$ cat src/rtl/branch_ctrl_if.sv
// branch_ctrl_if: request, comparator, redirect and completion signals of branch_ctrl
interface branch_ctrl_if #(parameter int CNT_WIDTH = 16);
    logic                 req_valid, req_ready, req_jump, req_jalr, req_pred_taken;
    logic [2:0]           req_func;
    logic [31:0]          req_pc, req_imm, req_rs1, req_rs2;
    logic [31:0]          cmp_a, cmp_b;
    logic [2:0]           cmp_func;
    logic                 cmp_result;
    logic                 redirect_valid, redirect_ready;
    logic [31:0]          redirect_pc;
    logic                 done_valid, done_taken, done_misalign;
    logic [31:0]          done_link;
    logic                 flush;
    logic [CNT_WIDTH-1:0] mispredict_count;
    modport master (
        output req_valid, req_func, req_jump, req_jalr, req_pc, req_imm, req_rs1, req_rs2,
               req_pred_taken, cmp_result, redirect_ready, flush,
        input  req_ready, cmp_a, cmp_b, cmp_func, redirect_valid, redirect_pc,
               done_valid, done_taken, done_link, done_misalign, mispredict_count
    );
    modport slave (
        input  req_valid, req_func, req_jump, req_jalr, req_pc, req_imm, req_rs1, req_rs2,
               req_pred_taken, cmp_result, redirect_ready, flush,
        output req_ready, cmp_a, cmp_b, cmp_func, redirect_valid, redirect_pc,
               done_valid, done_taken, done_link, done_misalign, mispredict_count
    );
endinterface

$ cat src/rtl/branch_ctrl.sv
// branch_ctrl: resolves branches/jumps on a shared comparator, redirects fetch on mispredict
module branch_ctrl #(parameter int CNT_WIDTH = 16) (
    input  logic          clk,
    input  logic          reset_n,
    branch_ctrl_if.slave  bus
);
    typedef enum logic [1:0] {IDLE, COMPARE, REDIRECT} state_t;
    state_t               state, next;
    logic [31:0]          pc, imm, rs1, rs2, target, link;
    logic [2:0]           func;
    logic                 jump, jalr, pred, taken_q, taken, misalign, accept;
    logic [CNT_WIDTH-1:0] count;
    assign accept    = (state == IDLE) & bus.req_valid & ~bus.flush;
    assign taken     = jump | bus.cmp_result;
    assign target    = jalr ? ((rs1 + imm) & ~32'd1) : pc + imm;
    assign link      = pc + 32'd4;
    assign misalign  = taken & target[1];
    assign bus.req_ready        = (state == IDLE) & ~bus.flush;
    assign bus.cmp_a            = (state == COMPARE) ? rs1 : '0;
    assign bus.cmp_b            = (state == COMPARE) ? rs2 : '0;
    assign bus.cmp_func         = (state == COMPARE) ? func : '0;
    assign bus.redirect_valid   = (state == REDIRECT) & ~bus.flush;
    assign bus.redirect_pc      = (state == REDIRECT) ? (taken_q ? target : link) : '0;
    assign bus.mispredict_count = count;
    always_ff @(posedge clk or negedge reset_n)
        if (!reset_n) state <= IDLE;
        else          state <= next;
    always_ff @(posedge clk or negedge reset_n) begin
        if (!reset_n) begin
            {pc, imm, rs1, rs2, func, jump, jalr, pred, taken_q} <= '0;
            count <= '0;
        end else begin
            if (accept) begin
                pc   <= bus.req_pc;
                imm  <= bus.req_imm;
                rs1  <= bus.req_rs1;
                rs2  <= bus.req_rs2;
                func <= bus.req_func;
                jump <= bus.req_jump;
                jalr <= bus.req_jalr;
                pred <= bus.req_pred_taken;
            end
            if (state == COMPARE) taken_q <= taken;
            if (state == COMPARE && next == REDIRECT && count != '1) count <= count + 1'b1;
        end
    end
    always_comb begin
        next              = state;
        bus.done_valid    = 1'b0;
        bus.done_taken    = 1'b0;
        bus.done_link     = '0;
        bus.done_misalign = 1'b0;
        case (state)
            IDLE: next = accept ? COMPARE : IDLE;
            COMPARE:
                if (bus.flush) next = IDLE;
                else if (misalign || taken == pred) begin
                    bus.done_valid    = 1'b1;
                    bus.done_taken    = taken;
                    bus.done_link     = link;
                    bus.done_misalign = misalign;
                    next              = IDLE;
                end else next = REDIRECT;
            REDIRECT:
                if (bus.flush) next = IDLE;
                else if (bus.redirect_ready) begin
                    bus.done_valid = 1'b1;
                    bus.done_taken = taken_q;
                    bus.done_link  = link;
                    next           = IDLE;
                end
            default: next = IDLE;
        endcase
    end
endmodule

$ cat src/flat_wrapper.sv
// flat-port wrapper written by rule: the top's interface ports become plain ports
module branch_ctrl_flat 
#(parameter int CNT_WIDTH = 16)
  (clk, reset_n, bus_req_valid, bus_req_func, bus_req_jump, bus_req_jalr, bus_req_pc, bus_req_imm, bus_req_rs1, bus_req_rs2, bus_req_pred_taken, bus_cmp_result, bus_redirect_ready, bus_flush, bus_req_ready, bus_cmp_a, bus_cmp_b, bus_cmp_func, bus_redirect_valid, bus_redirect_pc, bus_done_valid, bus_done_taken, bus_done_link, bus_done_misalign, bus_mispredict_count);
  branch_ctrl_if #(.CNT_WIDTH(CNT_WIDTH)) bus_i ();
  input  logic clk;
  input  logic reset_n;
  input wire logic [$bits(bus_i.req_valid)-1:0] bus_req_valid;
  input wire logic [$bits(bus_i.req_func)-1:0] bus_req_func;
  input wire logic [$bits(bus_i.req_jump)-1:0] bus_req_jump;
  input wire logic [$bits(bus_i.req_jalr)-1:0] bus_req_jalr;
  input wire logic [$bits(bus_i.req_pc)-1:0] bus_req_pc;
  input wire logic [$bits(bus_i.req_imm)-1:0] bus_req_imm;
  input wire logic [$bits(bus_i.req_rs1)-1:0] bus_req_rs1;
  input wire logic [$bits(bus_i.req_rs2)-1:0] bus_req_rs2;
  input wire logic [$bits(bus_i.req_pred_taken)-1:0] bus_req_pred_taken;
  input wire logic [$bits(bus_i.cmp_result)-1:0] bus_cmp_result;
  input wire logic [$bits(bus_i.redirect_ready)-1:0] bus_redirect_ready;
  input wire logic [$bits(bus_i.flush)-1:0] bus_flush;
  output wire logic [$bits(bus_i.req_ready)-1:0] bus_req_ready;
  output wire logic [$bits(bus_i.cmp_a)-1:0] bus_cmp_a;
  output wire logic [$bits(bus_i.cmp_b)-1:0] bus_cmp_b;
  output wire logic [$bits(bus_i.cmp_func)-1:0] bus_cmp_func;
  output wire logic [$bits(bus_i.redirect_valid)-1:0] bus_redirect_valid;
  output wire logic [$bits(bus_i.redirect_pc)-1:0] bus_redirect_pc;
  output wire logic [$bits(bus_i.done_valid)-1:0] bus_done_valid;
  output wire logic [$bits(bus_i.done_taken)-1:0] bus_done_taken;
  output wire logic [$bits(bus_i.done_link)-1:0] bus_done_link;
  output wire logic [$bits(bus_i.done_misalign)-1:0] bus_done_misalign;
  output wire logic [$bits(bus_i.mispredict_count)-1:0] bus_mispredict_count;
  assign bus_i.req_valid = bus_req_valid;
  assign bus_i.req_func = bus_req_func;
  assign bus_i.req_jump = bus_req_jump;
  assign bus_i.req_jalr = bus_req_jalr;
  assign bus_i.req_pc = bus_req_pc;
  assign bus_i.req_imm = bus_req_imm;
  assign bus_i.req_rs1 = bus_req_rs1;
  assign bus_i.req_rs2 = bus_req_rs2;
  assign bus_i.req_pred_taken = bus_req_pred_taken;
  assign bus_i.cmp_result = bus_cmp_result;
  assign bus_i.redirect_ready = bus_redirect_ready;
  assign bus_i.flush = bus_flush;
  assign bus_req_ready = bus_i.req_ready;
  assign bus_cmp_a = bus_i.cmp_a;
  assign bus_cmp_b = bus_i.cmp_b;
  assign bus_cmp_func = bus_i.cmp_func;
  assign bus_redirect_valid = bus_i.redirect_valid;
  assign bus_redirect_pc = bus_i.redirect_pc;
  assign bus_done_valid = bus_i.done_valid;
  assign bus_done_taken = bus_i.done_taken;
  assign bus_done_link = bus_i.done_link;
  assign bus_done_misalign = bus_i.done_misalign;
  assign bus_mispredict_count = bus_i.mispredict_count;
  branch_ctrl #(.CNT_WIDTH(CNT_WIDTH)) u_core (.clk(clk), .reset_n(reset_n), .bus(bus_i));
endmodule
$ cat config.mk
export PLATFORM = asap7
export DESIGN_NAME = branch_ctrl_flat
export DESIGN_NICKNAME = d
export VERILOG_FILES = /design/src/rtl/branch_ctrl_if.sv /design/src/rtl/branch_ctrl.sv /design/src/flat_wrapper.sv
export SDC_FILE = /design/constraint.sdc
export NUM_CORES = 1
export LEC_CHECK = 0
export BUFFER_PORTS_ARGS = -buffer_cell BUFx2_ASAP7_75t_R
export CAP_MARGIN = 15
export CORE_MARGIN = 2.5
export CORE_UTILIZATION = 58
export CORNER = WC
export DETAILED_ROUTE_END_ITERATION = 12
export PLACE_DENSITY = 0.95
export SETUP_SLACK_MARGIN = 15.0
export SLEW_MARGIN = 20
export SYNTH_ARGS = -nofsm -noshare
export SYNTH_HDL_FRONTEND = slang
export SYNTH_SLANG_ARGS = --single-unit
export TNS_END_PERCENT = 50
$ cat constraint.sdc
# times in ps, capacitances in fF
create_clock -name clk -period 1350 [get_ports clk]
set_clock_uncertainty 15 [all_clocks]
set_input_delay 202.5 -clock clk [delete_from_list [all_inputs] [get_ports clk]]
set_output_delay 202.5 -clock clk [all_outputs]
set_load 1 [all_outputs]
==> results.sh, run 1 <==
export IMPL_status="completed"
export IMPL_holdPathEnd="u_core.bus.mispredict_count[15]"
export IMPL_numCtsBuffers=17
export IMPL_tns_ps=0
export IMPL_worstMarginPinSlew_ps=243
export IMPL_finalSetupViolations=0
export IMPL_drt_pass1_iterations=4
export IMPL_clkTransAtPathRegs_ps=27
export IMPL_crit_required_ps=1133
export IMPL_gp_congestion=0.603
export IMPL_final_nets=2069
export IMPL_cp_arrival_ps=972
export IMPL_numPortBuffers=291
export IMPL_synth_most_common_cell="NOR2x1"
export IMPL_ant_nets=0
export IMPL_rr_endpoint="u_core.bus.mispredict_count[14]"
export IMPL_setup_slack_ps=161
export IMPL_clockPowerShare_pct=17.7
export IMPL_maxSlewHeadroom_pct=23.9
export IMPL_pin_count=292
export IMPL_ys_ff_latch=153
export IMPL_period_needed_ps=1189
export IMPL_ys_async_sr_fraction_pct=100
export IMPL_post_layout_nonfiller_instances=2076
export IMPL_die_h_um=23.7
export IMPL_wl_per_cell_um=2.74
export IMPL_core_um2=342
export IMPL_synth_top_cell_area_share_pct=28.6
export IMPL_p_comb_share_pct=53.8
export IMPL_synth_avg_cell_area_um2=0.127
export IMPL_worstPathMaxFanout=11
export IMPL_crit_type="reg -> out"
export IMPL_cts_setup_buffers=0
export IMPL_yosysTopAreaCell="DFFASRHQNx1"
export IMPL_cts_resized_gates=0
export IMPL_syn2layout_area_growth_pct=14.3
export IMPL_grtUsageTotal_pct=11.8
export IMPL_crit_path_start_kind="flop"
export IMPL_gr_total_overflow=0
export IMPL_ys_types=40
export IMPL_synth_common_cells="NOR2x1, AO21x1, DFFASRHQNx1, BUFx2, AND2x2"
export IMPL_routed_via_density=7.98
export IMPL_cts_buffer_depth=2
export IMPL_pwr_share_seq_pct=28.5
export IMPL_numClockSinks=153
export IMPL_switching_share_pct=41.4
export IMPL_drt_iter0_drc=503
export IMPL_p_leak_nw=2490
export IMPL_num_vias=16600
export IMPL_drv_cap=0
export IMPL_cts_tree="built"
export IMPL_drc=0
export IMPL_rsz0062_at_grt="no"
export IMPL_ff_latch_area_um2=58.0
export IMPL_hold_violations=0
export IMPL_worst_ir_drop_vdd_v=0.00110
export IMPL_cts_hold_buf=0
export IMPL_grt_pass1_vias=15000
export IMPL_multi_input_comb_area_um2=131
export IMPL_post_route_period_util_pct=88.1
export IMPL_n_antenna_cell=0
export IMPL_grt_pass1_wl_mm=8.36
export IMPL_regToRegSetupSlack_ps=567
export IMPL_place_area_um2=225
export IMPL_intPower_mw=0.325
export IMPL_dp_cells=2038
export IMPL_fmax_ghz=0.841
export IMPL_final_area_um2=232
export IMPL_worstHoldPathCells=1
export IMPL_synth_top_cells_by_area="DFFASRHQNx1, NOR2x1, AO21x1"
export IMPL_yosysWarnings=1
export IMPL_drive_above_1_share_pct=39.6
export IMPL_synthCells=1593
export IMPL_finalWirelength_mm=5.69
export IMPL_final_max_slew_viol_count=0
export IMPL_p_sw_mw=0.232
export IMPL_hpwl_mm=4.47
export IMPL_start_util_pct=59.2
export IMPL_min_from="u_core.bus.mispredict_count[15]"
export IMPL_synth_area_um2=203
export IMPL_die_w_um=23.7
export IMPL_grt_max_degree=79
export IMPL_r2r_cells=10
export IMPL_p_per_area_nw_per_um2=2420
export IMPL_rows=68
export IMPL_cts_htree_levels=4
export IMPL_fillers=1594
export IMPL_synth_ff_type="DFFASRHQNx1"
export IMPL_insertion_delay_ps=130
export IMPL_r2r_start="u_core.imm[1]"
export IMPL_ys_seq_area_share_pct=28.6
export IMPL_dieArea_um2=561
export IMPL_pre_cts_ws_ps=310
export IMPL_crit_path_end_kind="output port"
export IMPL_hold_class="reg -> reg"
export IMPL_clockRootBuffer="BUFx4"
[stage by stage]
stage | hold WS [ps] | utilization [%] | power (mW)
after global placement | 72.0 | 65.8 | 0.449
after detailed placement | 74.4 | 65.8 | 0.454
after floorplan | 67.3 | - | 0.415
final | 76.2 | 67.7 | 0.560
after CTS | 75.8 | 67.4 | 0.554
after global routing | 76.1 | 67.7 | 0.576
[worst max-delay path: stages (launching register included)]
cell and delay [ps]:
DFFASRHQNx1 147, OR5x1 109, OR4x1 96, OR3x1 78, OR5x1 106, OR5x1 94
OR2x2 51, OR3x1 51, AND3x1 29, OR3x1 45, BUFx2 32
[per-layer routing]
layer	GRT usage, %	up-vias	wire length (um)
M1	-	5971	-
M2	24.2	8867	1710
M3	21.7	1531	2540
M4	8.76	197	1180
M5	3.54	2	254
M6	0	0	5
M7	0	-	0
[sequential cells by signal, indices dropped and copies added, names as in the netlist, 2 cells and up]
register                     cells
u_core.bus.mispredict_count     16
u_core.imm                      32
u_core.pc                       32
u_core.rs1                      32
u_core.func                      3
u_core.rs2                      32
u_core.state                     2
[area by class of cell]
class	count	area share [%]
timing repair buffer	307	10.0
sequential	153	25.1
tie	153	2.89
inverter	71	1.37
clock buffer	23	1.83
tap	136	1.71
clock inverter	9	0.598
multi-input combinational	1224	56.5
[cell families (layout without fill, tap and decap cells)]
family                   after synthesis  count (layout)  share of synthesized area, %
AO/OA/AOI/OAI                        416             416                          23.0
adder cells (fa/ha/maj)               34              34                          2.27
XOR/XNOR                             139             139                          11.0
other                                  1             153                        0.0216
buffers and inverters                215             410                          6.74
AND/OR/NAND/NOR                      635             635                          28.3
flip-flops                           153             153                          28.6
[cells in the final DEF (no fill, tap or decap), types with 4 or more instances in the layout]
cell type    netlist  final
BUFx2            141    297
NOR2x1           198    198
AO21x1           184    184
DFFASRHQNx1      153    153
TIEHIx1            1    153
AND2x2            94     94
NAND2x1           92     92
XOR2x2            83     83
AND3x1            73     73
INVx1             71     68
XNOR2x2           56     56
OR2x2             52     52
OR3x1             51     51
OA21x2            49     49
OAI21x1           39     39
AND4x1            36     36
OA211x2           34     34
MAJx2             32     32
AO221x1           22     22
AOI21x1           19     19
BUFx10             0     19
AOI211x1          18     18
OR4x1             16     16
OA22x2            12     12
OAI22x1           11     11
OR5x1             10     10
AO211x2            8      8
AOI22x1            5      5
NAND3x1            5      5
AO32x1             4      4
NOR3x1             4      4
AND5x1             4      4
BUFx6f             0      4
BUFx5              0      4
[how the worst max path moves through the flow]
stage                  from                   to  slack [ps]  cells after the start
2_1_floorplan  u_core.pc[6]  bus_redirect_pc[31]         403                     10
3_3_place_gp   u_core.pc[6]  bus_redirect_pc[31]         318                     10
3_5_place_dp   u_core.pc[6]  bus_redirect_pc[31]         310                     10
4_1_cts        u_core.pc[6]  bus_redirect_pc[31]         165                     10
5_1_grt        u_core.pc[2]  bus_redirect_pc[31]         139                     10
6_report       u_core.pc[2]  bus_redirect_pc[31]         161                     10
[power groups by stage]
stage                     Combinational (mW)  Sequential, mW  Clock, mW
after floorplan                        0.287           0.128          0
after global placement                 0.290           0.159          0
after detailed placement               0.295           0.160          0
after CTS                              0.296           0.158     0.0996
after global routing                   0.311           0.161      0.103
final                                  0.301           0.160     0.0993
Note: power is estimated with default switching activity, not from simulation.
==> run 2: changes to the inputs <==
--- a/config.mk
+++ b/config.mk
@@ -7,11 +7,11 @@
 export LEC_CHECK = 0
 export BUFFER_PORTS_ARGS = -buffer_cell BUFx2_ASAP7_75t_R
 export CAP_MARGIN = 15
-export CORE_MARGIN = 2.5
-export CORE_UTILIZATION = 58
+export CORE_MARGIN = 1
+export CORE_UTILIZATION = 40
 export CORNER = WC
 export DETAILED_ROUTE_END_ITERATION = 12
-export PLACE_DENSITY = 0.95
+export PLACE_DENSITY = 0.73
 export SETUP_SLACK_MARGIN = 15.0
 export SLEW_MARGIN = 20
 export SYNTH_ARGS = -nofsm -noshare
==> results.sh, run 2 (synthesis gave the netlist of run 1 again) <==
export IMPL_status="completed"
export IMPL_layout_commonest_cell="BUFx2"
export IMPL_n_antenna_cell=0
export IMPL_p_sw_mw=0.236
export IMPL_cts_resized_gates=0
export IMPL_wl_per_cell_um=2.61
export IMPL_intPower_mw=0.346
export IMPL_drt_iter0_drc=391
export IMPL_place_area_um2=226
export IMPL_gr_total_overflow=0
export IMPL_core_um2=503
export IMPL_crit_required_ps=1133
export IMPL_hold_class="reg -> reg"
export IMPL_num_vias=16200
export IMPL_post_route_period_util_pct=87.7
export IMPL_grt_pass1_wl_mm=8.05
export IMPL_final_cell_mix="BUFx2, NOR2x1, AO21x1"
export IMPL_multi_input_comb_area_um2=131
export IMPL_pwr_share_seq_pct=27.4
export IMPL_start_util_pct=40.2
export IMPL_clockPowerShare_pct=21.5
export IMPL_final_max_slew_viol_count=0
export IMPL_drc=0
export IMPL_cts_buffer_depth=2
export IMPL_grt_max_degree=66
export IMPL_wl_m3_mm=2.46
export IMPL_final_area_um2=234
export IMPL_p_per_area_nw_per_um2=2500
export IMPL_die_w_um=24.5
export IMPL_ff_latch_area_um2=58.0
export IMPL_die_h_um=24.5
export IMPL_drt_pass1_iterations=4
export IMPL_hpwl_mm=4.28
export IMPL_finalSetupViolations=0
export IMPL_p_leak_nw=2520
export IMPL_finalWirelength_mm=5.49
export IMPL_cts_tree="built"
export IMPL_period_needed_ps=1184
export IMPL_clkTransAtPathRegs_ps=20
export IMPL_worst_ir_drop_vdd_v=0.000979
export IMPL_rows=83
export IMPL_crit_type="reg -> out"
export IMPL_pin_count=292
export IMPL_syn2layout_area_growth_pct=15.5
export IMPL_wl_m2_mm=2.05
export IMPL_fillers=2584
export IMPL_clockRootBuffer="BUFx8"
export IMPL_final_nets=2067
export IMPL_crit_path_end_kind="output port"
export IMPL_crit_path_start_kind="flop"
export IMPL_maxSlewHeadroom_pct=28.3
export IMPL_p_comb_share_pct=51.1
export IMPL_cts_htree_levels=4
export IMPL_worstPathMaxFanout=11
export IMPL_numCtsBuffers=17
export IMPL_fin_util_pct=46.5
export IMPL_fmax_ghz=0.844
export IMPL_numPortBuffers=291
export IMPL_grt_pass1_vias=14700
export IMPL_ant_nets=0
export IMPL_switching_share_pct=40.3
export IMPL_insertion_delay_ps=118
export IMPL_dieArea_um2=600
export IMPL_numClockSinks=153
export IMPL_hold_violations=0
export IMPL_drv_cap=0
export IMPL_worstMarginPinSlew_ps=229
export IMPL_grtUsageTotal_pct=10.9
export IMPL_gp_congestion=0.640
export IMPL_routed_via_density=7.71
export IMPL_cts_hold_buf=0
export IMPL_cp_arrival_ps=967
export IMPL_tns_ps=0
export IMPL_rsz0062_at_grt="no"
export IMPL_cts_setup_buffers=0
export IMPL_routed_wl_m4_um=807
export IMPL_drive_above_1_share_pct=39.5
-- run 2: per-stage QoR --
stage | setup slack [ps] | std cells | hold WS, ps | power, mW
floorplan | 403 | 1745 | 67.3 | 0.415
global placement | 313 | 2070 | 71.8 | 0.453
detailed placement | 303 | 2070 | 75.6 | 0.456
CTS | 170 | 2101 | 75.7 | 0.583
global route | 142 | 2103 | 76.1 | 0.605
finish | 166 | 2103 | 74.2 | 0.585
-- run 2: layout make-up --
| cell class | count | share of cell area (%) |
|---|---|---|
| Sequential cell | 153 | 24.8 |
| Tap cell | 166 | 2.07 |
| Tie cell | 153 | 2.86 |
| Clock inverter | 11 | 0.642 |
| Multi-Input combinational cell | 1224 | 56.0 |
| Inverter | 71 | 1.36 |
| Clock buffer | 20 | 2.46 |
| Timing Repair Buffer | 305 | 9.85 |
-- run 2: critical path: stages, from the launching register on --
cell and delay (ps):
DFFASRHQNx1 147, OR5x1 109, OR4x1 96, OR3x1 78, OR5x1 106, OR5x1 96, OR2x2 52, OR3x1 52
AND3x1 30, OR3x1 45, BUFx2 32
-- run 2: metal layers --
layer | global-route usage (%) | up-vias | part of all wire [%]
M3 | 20.2 | 1237 | 45
M1 | - | 5967 | -
M4 | 5.75 | 165 | 15
M2 | 25.4 | 8851 | 37
M5 | 2.48 | 2 | 3.0
M6 | 0 | 0 | 0
M7 | 0 | - | 0
-- run 2: path summary, 6_finish.rpt --
kind                       slack (ps)                               to                             from  cells past startpoint
setup / recovery                  166              bus_redirect_pc[31]                     u_core.pc[2]                     10
hold / removal                     74  u_core.bus.mispredict_count[15]  u_core.bus.mispredict_count[15]                      1
setup reg to reg                  576  u_core.bus.mispredict_count[14]                    u_core.imm[1]                     10
hold reg to reg                    74  u_core.bus.mispredict_count[15]  u_core.bus.mispredict_count[15]                      1
max in group asynchronous        1018                     u_core.pc[5]                          reset_n                      2
min in group asynchronous          82  u_core.bus.mispredict_count[10]                          reset_n                      1
-- run 2: power groups by stage --
stage                     registers (mW)  logic (mW)  clock network [mW]
after global routing               0.163       0.310               0.132
after detailed placement           0.161       0.295                   0
final                              0.160       0.299               0.126
after global placement             0.160       0.293                   0
after floorplan                    0.128       0.287                   0
after CTS                          0.159       0.296               0.128
